==> src/rtl/fe_arbiter.sv <==
// fe_arbiter: round-robin arbiter that picks one MAC port per cycle and
// hands its packet descriptor (port, length, first 32 header bytes) to the
// forwarding engine through a single-entry output register.
// Optional feature macro: FE_ARB_LEN_CHECK_EN (drop runt/oversize packets
// and count them in drop_cnt). Without it every length is forwarded.
module fe_arbiter #(
  parameter int NPORTS = 4,
  parameter int PW     = $clog2(NPORTS)
) (
  input  logic                  clk,
  input  logic                  reset,
  input  logic [NPORTS-1:0]     arb_valid,
  input  logic [NPORTS*12-1:0]  mac_fe_pkt_len,
  input  logic [NPORTS*256-1:0] mac_fe_data,
  output logic [NPORTS-1:0]     arb_mac_rdy,
  output logic                  fe_valid,
  input  logic                  fe_rdy,
  output logic [PW-1:0]         fe_port,
  output logic [11:0]           fe_pkt_len,
  output logic [255:0]          fe_data,
  output logic [15:0]           drop_cnt
);

  typedef enum logic {EMPTY = 1'b0, FULL = 1'b1} state_t;

  state_t         state_q;
  logic [PW-1:0]  lastGrant_q;
  logic [PW-1:0]  fePort_q;
  logic [11:0]    feLen_q;
  logic [255:0]   feData_q;

  logic           anyReq;
  logic [PW-1:0]  winner;
  logic [PW-1:0]  scanIdx;
  logic [11:0]    winLen;
  logic [255:0]   winData;
  logic           canAccept;
  logic           transfer;
  logic           lenOk;
  logic           load;

  // Round-robin scan starting just after the last granted port; walking the
  // offsets from farthest to nearest leaves the nearest requester as winner.
  always_comb begin
    anyReq  = 1'b0;
    winner  = '0;
    scanIdx = '0;
    for (int k = NPORTS; k >= 1; k--) begin
      scanIdx = PW'((int'(lastGrant_q) + k) % NPORTS);
      if (arb_valid[scanIdx]) begin
        anyReq = 1'b1;
        winner = scanIdx;
      end
    end
  end

  // Select only the winning port's length and header; other slices are ignored.
  always_comb begin
    winLen  = '0;
    winData = '0;
    for (int i = 0; i < NPORTS; i++) begin
      if (PW'(i) == winner) begin
        winLen  = mac_fe_pkt_len[i*12 +: 12];
        winData = mac_fe_data[i*256 +: 256];
      end
    end
  end

  // The output slot is free when empty, or when the engine drains it this cycle.
  assign canAccept = (state_q == EMPTY) || fe_rdy;
  assign transfer  = anyReq && canAccept && !reset;

`ifdef FE_ARB_LEN_CHECK_EN
  assign lenOk = (winLen >= 12'd64) && (winLen <= 12'd1518);
`else
  assign lenOk = 1'b1;
`endif

  assign load = transfer && lenOk;

  // One-hot accept back to the winning MAC, combinational on fe_rdy.
  always_comb begin
    arb_mac_rdy = '0;
    if (transfer) begin
      arb_mac_rdy[winner] = 1'b1;
    end
  end

  // Output-slot FSM: load on accepted transfer, empty when drained with nothing new.
  always_ff @(posedge clk or posedge reset) begin
    if (reset) begin
      state_q     <= EMPTY;
      lastGrant_q <= PW'(NPORTS - 1);
      fePort_q    <= '0;
      feLen_q     <= '0;
      feData_q    <= '0;
    end else begin
      if (transfer) begin
        lastGrant_q <= winner;
      end
      if (load) begin
        state_q  <= FULL;
        fePort_q <= winner;
        feLen_q  <= winLen;
        feData_q <= winData;
      end else if ((state_q == FULL) && fe_rdy) begin
        state_q <= EMPTY;
      end
    end
  end

  assign fe_valid   = (state_q == FULL);
  assign fe_port    = fePort_q;
  assign fe_pkt_len = feLen_q;
  assign fe_data    = feData_q;

`ifdef FE_ARB_LEN_CHECK_EN
  logic [15:0] dropCnt_q;
  logic [15:0] dropCnt_d;

  // Count accepted-but-discarded packets, saturating at all ones.
  always_comb begin
    dropCnt_d = dropCnt_q;
    if (transfer && !lenOk && (dropCnt_q != 16'hFFFF)) begin
      dropCnt_d = dropCnt_q + 16'd1;
    end
  end

  // Drop counter register.
  always_ff @(posedge clk or posedge reset) begin
    if (reset) begin
      dropCnt_q <= '0;
    end else begin
      dropCnt_q <= dropCnt_d;
    end
  end

  assign drop_cnt = dropCnt_q;
`else
  assign drop_cnt = '0;
`endif

endmodule
==> config.mk <==
export PLATFORM = asap7
export DESIGN_NAME = fe_arbiter
export DESIGN_NICKNAME = d
export VERILOG_FILES = /design/src/rtl/fe_arbiter.sv
export SDC_FILE = /design/constraint.sdc
export NUM_CORES = 1
export LEC_CHECK = 0
export BUFFER_PORTS_ARGS = -buffer_cell BUFx3_ASAP7_75t_R
export CAP_MARGIN = 30
export CORE_AREA = 2.5 2.5 44.4 44.6
export CORNER = TC
export CTS_BUF_LIST = BUFx2_ASAP7_75t_R BUFx4_ASAP7_75t_R BUFx8_ASAP7_75t_R
export CTS_CLUSTER_SIZE = 16
export DETAILED_ROUTE_END_ITERATION = 7
export DIE_AREA = 0 0 46.9 47.1
export GPL_TIMING_DRIVEN = 1
export MAX_ROUTING_LAYER = M5
export PLACE_DENSITY = 0.52
export SYNTH_ARGS = -nofsm -noshare
export SYNTH_HDL_FRONTEND = slang
export SYNTH_SLANG_ARGS = --single-unit
==> constraint.sdc <==
# times in ps, capacitances in fF
create_clock -name clk -period 2300 [get_ports clk]
set_input_delay 460 -clock clk [delete_from_list [all_inputs] [get_ports clk]]
set_output_delay 460 -clock clk [all_outputs]
set_load 10 [all_outputs]
==> results of run 1 <==
kinds of logic after synthesis:
group | Yosys count | synth area share
buf+inv | 530 | 0.1017
simple gates | 821 | 0.2340
other cells | 2 | 0.0002851
compound gates | 559 | 0.3267
flops | 273 | 0.3372
where the power goes:
part	internal, mW	switching [mW]
sequential	0.194	0.0353
combinational	0.209	0.357
clock	0.0782	0.0618
worst register-to-register path, delay by kind of cell, from the launching register on:
kind	cells	stage delay (ps)
AOI/OAI and AO/OA	3	184
buffers and inverters	3	309
DFF	1	97
and+or+nand+nor	1	92
sequential cells by signal, summed over array words and instances (netlist names):
register	flops
fe_valid	1
lastGrant_q	2
fe_data	256
fe_port	2
fe_pkt_len	12
final cells by class:
type / count / share of cell area
repair buffers: 1394 / 0.2779
flip-flops and latches: 273 / 0.2323
clock inverters: 9 / 0.001243
well taps: 388 / 0.02539
multi-input cells: 1380 / 0.3862
inverters: 277 / 0.02729
clock buffers: 62 / 0.02137
tie cells: 289 / 0.02837
cells in the final DEF, fill, tap and decap left out, types with 13 or more instances in the layout:
cell,synthesis,final
NAND2x1,272,272
DFFASRHQNx1,273,273
TIELOx1,1,16
AO221x1,268,268
BUFx3,10,1379
TIEHIx1,1,273
OA31x2,268,268
BUFx8,0,49
BUFx2,236,13
AND3x1,539,539
INVx1,277,276
metal layers:
layer	part of all wire	track usage	vias to the layer above
M1	-	-	10610
M2	0.34	0.2178	17490
M3	0.38	0.1769	3226
M4	0.17	0.08268	912
M5	0.11	0.06891	0
M6	0	-	0
M7	0	-	-
final timing paths:
| path | from | endpoint | slack (ps) | depth (start not counted) |
|---|---|---|---|---|
| worst max register to register | lastGrant_q[0] | fe_data[40] | 1601 | 7 |
| max in group asynchronous | reset | fe_data[232] | 1692 | 4 |
| worst max-delay path | arb_valid[3] | arb_mac_rdy[3] | 1083 | 5 |
| worst min-delay path | fe_port[1] | fe_port[1] | 58 | 1 |
| worst min register to register | fe_port[1] | fe_port[1] | 58 | 1 |
| min in group asynchronous | reset | fe_data[152] | 385 | 2 |
through the flow:
stage | setup slack, ps | instances | util
finish | 1083 | 4072 | 0.2544
global route | 1077 | 4072 | 0.2544
CTS | 1100 | 4070 | 0.2539
detailed placement | 1100 | 3999 | 0.2482
global placement | 1100 | 3998 | 0.2479
floorplan | 802.6 | 2472 | -
==> qor.yml, run 1 <==
synth:
  netlist_top_cells_area: "DFFASRHQNx1 (34%), OA31x2 (19%), AND3x1 (15%)"
  yosysTopAreaCell: "DFFASRHQNx1"
  synth_common_cells: "AND3x1 (539), INVx1 (277), DFFASRHQNx1 (273)"
  yosys_warnings: 1
  netlist_area_um2: 306.9
  synth_seq_area_share: 0.3372
  synth.ff_latch_count: 273
  synth_flop_cell: "DFFASRHQNx1"
  synth.most_common_cell: "AND3x1"
  synth_area_per_cell_um2: 0.1404
  syn_inst: 2185
  synthDistinctLibCells: 23
  ys_async_sr_fraction: 1.000
  synth_top_area_share: 0.3372
grt:
  gr-usage-all-layers: 0.1417
  overflow: 0
  grt_max_degree: 130
  grt_pass1_vias: 28260
  grt_pass1_wl_um: 26770
cells_and_area:
  syn_to_final_growth_pct: 45.20
  seq_area_um2: 103.5
  diodes: 0
  nets: 4734
  drive_gt1_frac: 0.4748
  fin_area_um2: 445.6
  fillers: 8037
  multi_input_area_um2: 172.1
die:
  die_w_um: 46.90
  die-area_mm2: 0.002209
  die_height_um: 47.10
  start_util: 0.1752
  rows: 155
  pin_count: 1370
  core_area_mm2: 0.001751
critical_path:
  crit_path_top_delay_cell: "OA222x2"
  crit_type: "in2out"
  cp_common_cell: "BUFx3"
  crit_chain: "BUFx3 > AO21x2 > OA222x2 > AND3x1 > BUFx3"
  critPathRequiredTime_ps: 1840
  start_kind: "input pin"
  cp-end-kind: "primary output"
  critPathMaxFanout: 55
  cp_num_buf_inv: 2
  critPathArrivalTime_ps: 757
  cp_top_family: "compound AO/OA/AOI/OAI gates"
  max_stage_delay_ps: 110
pwr:
  p_per_area_mw_per_mm2: 2100
  finalPower_uw: 935.9
  peakVddDrop_mv: 0.4973
  leakage_nw: 321.9
clock_network:
  numCtsBuffers: 40
  cts_resized: 0
  postCtsSetupRepairBufs: 0
  clk_pin_slew_ps: 15
  cts_root_buf: "BUFx8"
  insertion_delay_ps: 92
  clock_path_buffers: 3
  ctsHoldBuffers: 0
  tritoncts: "built"
  htree_levels: 2
  cts_sinks: 273
timing:
  hold_viol: 0
  fin_setup_tns_ps: 0
  rsz0062_at_grt: "no"
  drv_slew: 16
  slew_headroom: -0.04609
  holdWs_ps: 58.41
  period_share: 0.5293
  fin_skew_ps: 5.352
  setup_violations: 0
  fmax_ghz: 0.8214
  layout_min_cycle_time_ps: 1217
  worstMarginPinSlew_ps: 334.7
routing:
  wl_m2_um: 7185
  m3WireLength_um: 8044
  drt-initial-drc-count: 1190
  drtPass1Iterations: 5
  drc_errors: 0
  m4_wirelength_um: 3612
  detail-route-antenna-nets: 0
  drt_wl_total_um: 21270
  routedWlPerCell_um: 5.223
  viasPerCell: 7.916
  vias: 32240
place:
  dp_hpwl_um: 17740
  port_buffers: 1353
  place_congestion: 0.6836
  placed_area_um2: 434.6
min_path:
  hold_class: "reg2reg"
run:
  cap_violations: 0
run_status:
  status: "complete, but fails checks"
  violations: "max-slew violations"
Power figures use the tool's default switching activity.
==> run 2: changes to the inputs <==
--- a/config.mk
+++ b/config.mk
@@ -7,15 +7,15 @@
 export LEC_CHECK = 0
 export BUFFER_PORTS_ARGS = -buffer_cell BUFx3_ASAP7_75t_R
 export CAP_MARGIN = 30
-export CORE_AREA = 2.5 2.5 44.4 44.6
+export CORE_AREA = 2.5 2.5 44.3 44.5
 export CORNER = TC
 export CTS_BUF_LIST = BUFx2_ASAP7_75t_R BUFx4_ASAP7_75t_R BUFx8_ASAP7_75t_R
 export CTS_CLUSTER_SIZE = 16
 export DETAILED_ROUTE_END_ITERATION = 7
-export DIE_AREA = 0 0 46.9 47.1
+export DIE_AREA = 0 0 46.8 47
 export GPL_TIMING_DRIVEN = 1
 export MAX_ROUTING_LAYER = M5
-export PLACE_DENSITY = 0.52
+export PLACE_DENSITY = 0.53
 export SYNTH_ARGS = -nofsm -noshare
 export SYNTH_HDL_FRONTEND = slang
 export SYNTH_SLANG_ARGS = --single-unit
==> constraint.sdc (replaced) <==
# times in ps, capacitances in fF
create_clock -name clk -period 1030 [get_ports clk]
set_input_delay 206 -clock clk [delete_from_list [all_inputs] [get_ports clk]]
set_output_delay 206 -clock clk [all_outputs]
set_load 10 [all_outputs]
==> run 2 against run 1 <==
Effect of this change: the run now ends clean; register-to-register slack got worse by 1200 ps; non-clock buffer count increased by 5; clock power increased by 140%; first-iteration DRC count decreased by 9.3%; via count increased by 0.65%; clock-buffer cell count increased by 6; cell count increased by 0.17%; utilization increased by 0.31 points; combinational power increased by 120%; final area increased by 0.29%; sequential cell count unchanged; highest routed layer unchanged.
==> qor.yml, run 2 (synthesized netlist as in run 1, its figures left out) <==
grt:
  overflow: 0
  m3_usage: 0.1830
  grt_max_degree: 100
  globalRoutem4Util: 0.08872
  m2_usage: 0.2099
  busiest_layer: "M2"
  grt_pass1_wl_um: 27060
  gr-usage-all-layers: 0.1445
  grt_pass1_vias: 28190
clock_network:
  tritoncts: "built"
  cts_sinks: 273
  ctsHoldBuffers: 0
  insertion_delay_ps: 89
  clock_path_buffers: 3
  numCtsBuffers: 42
  postCtsSetupRepairBufs: 0
  htree_levels: 2
  cts_resized: 0
  clk_pin_slew_ps: 15
  cts_root_buf: "BUFx8"
routing:
  detail-route-antenna-nets: 0
  drt_wl_total_um: 21590
  vias: 32450
  drt-initial-drc-count: 1079
  routedWlPerCell_um: 5.292
  viasPerCell: 7.954
  drtPass1Iterations: 7
  drc_errors: 0
die:
  pin_count: 1370
  die_w_um: 46.80
  die-area_mm2: 0.002200
  start_util: 0.1768
  rows: 154
  core_area_mm2: 0.001736
  die_height_um: 47
timing:
  hold_viol: 0
  period_share: 0.6722
  fmax_ghz: 1.444
  layout_min_cycle_time_ps: 692.4
  setup_violations: 0
  setup_slack_ps: 337.6
  fin_setup_tns_ps: 0
  slew_headroom: 0.01122
  worstMarginPinSlew_ps: 316.4
  fin_skew_ps: 5.494
  drv_slew: 0
  rsz0062_at_grt: "no"
  holdWs_ps: 58.51
cells_and_area:
  layout_common_cells: "BUFx3 (1381), AND3x1 (539), INVx1 (276), DFFASRHQNx1 (273), TIEHIx1 (273)"
  syn_to_final_growth_pct: 45.62
  fillers: 7946
  fin_util: 0.2575
  instances_no_fill: 4079
  multi_input_area_um2: 172.1
  drive_gt1_frac: 0.4760
  diodes: 0
  final_common_cell: "BUFx3"
  seq_area_um2: 103.5
  nets: 4741
  fin_area_um2: 446.9
  largest_register_ffs: 256
place:
  dp_hpwl_um: 18130
  port_buffers: 1353
  dp.cells: 4002
  preCtsSetupSlack_ps: 342.1
  placed_area_um2: 435.0
  place_congestion: 0.6876
pwr:
  leakage_nw: 323.4
  p_per_area_mw_per_mm2: 4728
  finalPower_mw: 2.113
  peakVddDrop_mv: 1.184
run:
  cap_violations: 0
critical_path:
  start_kind: "input pin"
  critPathMaxFanout: 53
  critPathArrivalTime_ps: 486
  cp-end-kind: "primary output"
  crit_type: "in2out"
  critPathRequiredTime_ps: 824
min_path:
  hold_class: "reg2reg"
run_status:
  status: "completed"
[run 2: changes by cell type in the layout (fill, tap and decap cells not counted), sizes merged]
cell and delta:
INV -2, BUF +11
[run 2: layout make-up]
| cell class | count | area share |
|---|---|---|
| Clock buffer | 68 | 0.02343 |
| Clock inverter | 7 | 0.001142 |
| Inverter | 277 | 0.02734 |
| Multi-Input combinational cell | 1380 | 0.3851 |
| Sequential cell | 273 | 0.2316 |
| Tap cell | 386 | 0.02519 |
| Tie cell | 289 | 0.02829 |
| Timing Repair Buffer | 1399 | 0.2779 |
[run 2: path summary, 6_finish.rpt]
kind                       depth (start not counted)        endpoint  slack (ps)           start
min in group asynchronous                          2    fe_data[158]         134           reset
setup reg to reg                                   7     fe_data[49]         438  lastGrant_q[0]
hold reg to reg                                    1      fe_port[0]          59      fe_port[0]
hold / removal                                     1      fe_port[0]          59      fe_port[0]
setup / recovery                                   5  arb_mac_rdy[2]         338    arb_valid[3]
max in group asynchronous                          4     fe_data[34]         659           reset
[run 2: power breakdown]
group | switching [mW] | internal, mW
logic | 0.799 | 0.470
registers | 0.0793 | 0.433
clock network | 0.141 | 0.192
total | 1.02 | 1.09
[run 2: layer usage]
| layer | routed length (um) | share of wire |
|---|---|---|
| M7 | 0 | 0 |
| M6 | 0 | 0 |
| M5 | 2601 | 0.12 |
| M4 | 3783 | 0.18 |
| M3 | 8254 | 0.38 |
| M2 | 6945 | 0.32 |
[run 2: critical path, stage by stage]
cell     delay [ps]
BUFx3            20
AO21x2           31
OA222x2         114
AND3x1           53
BUFx3            32
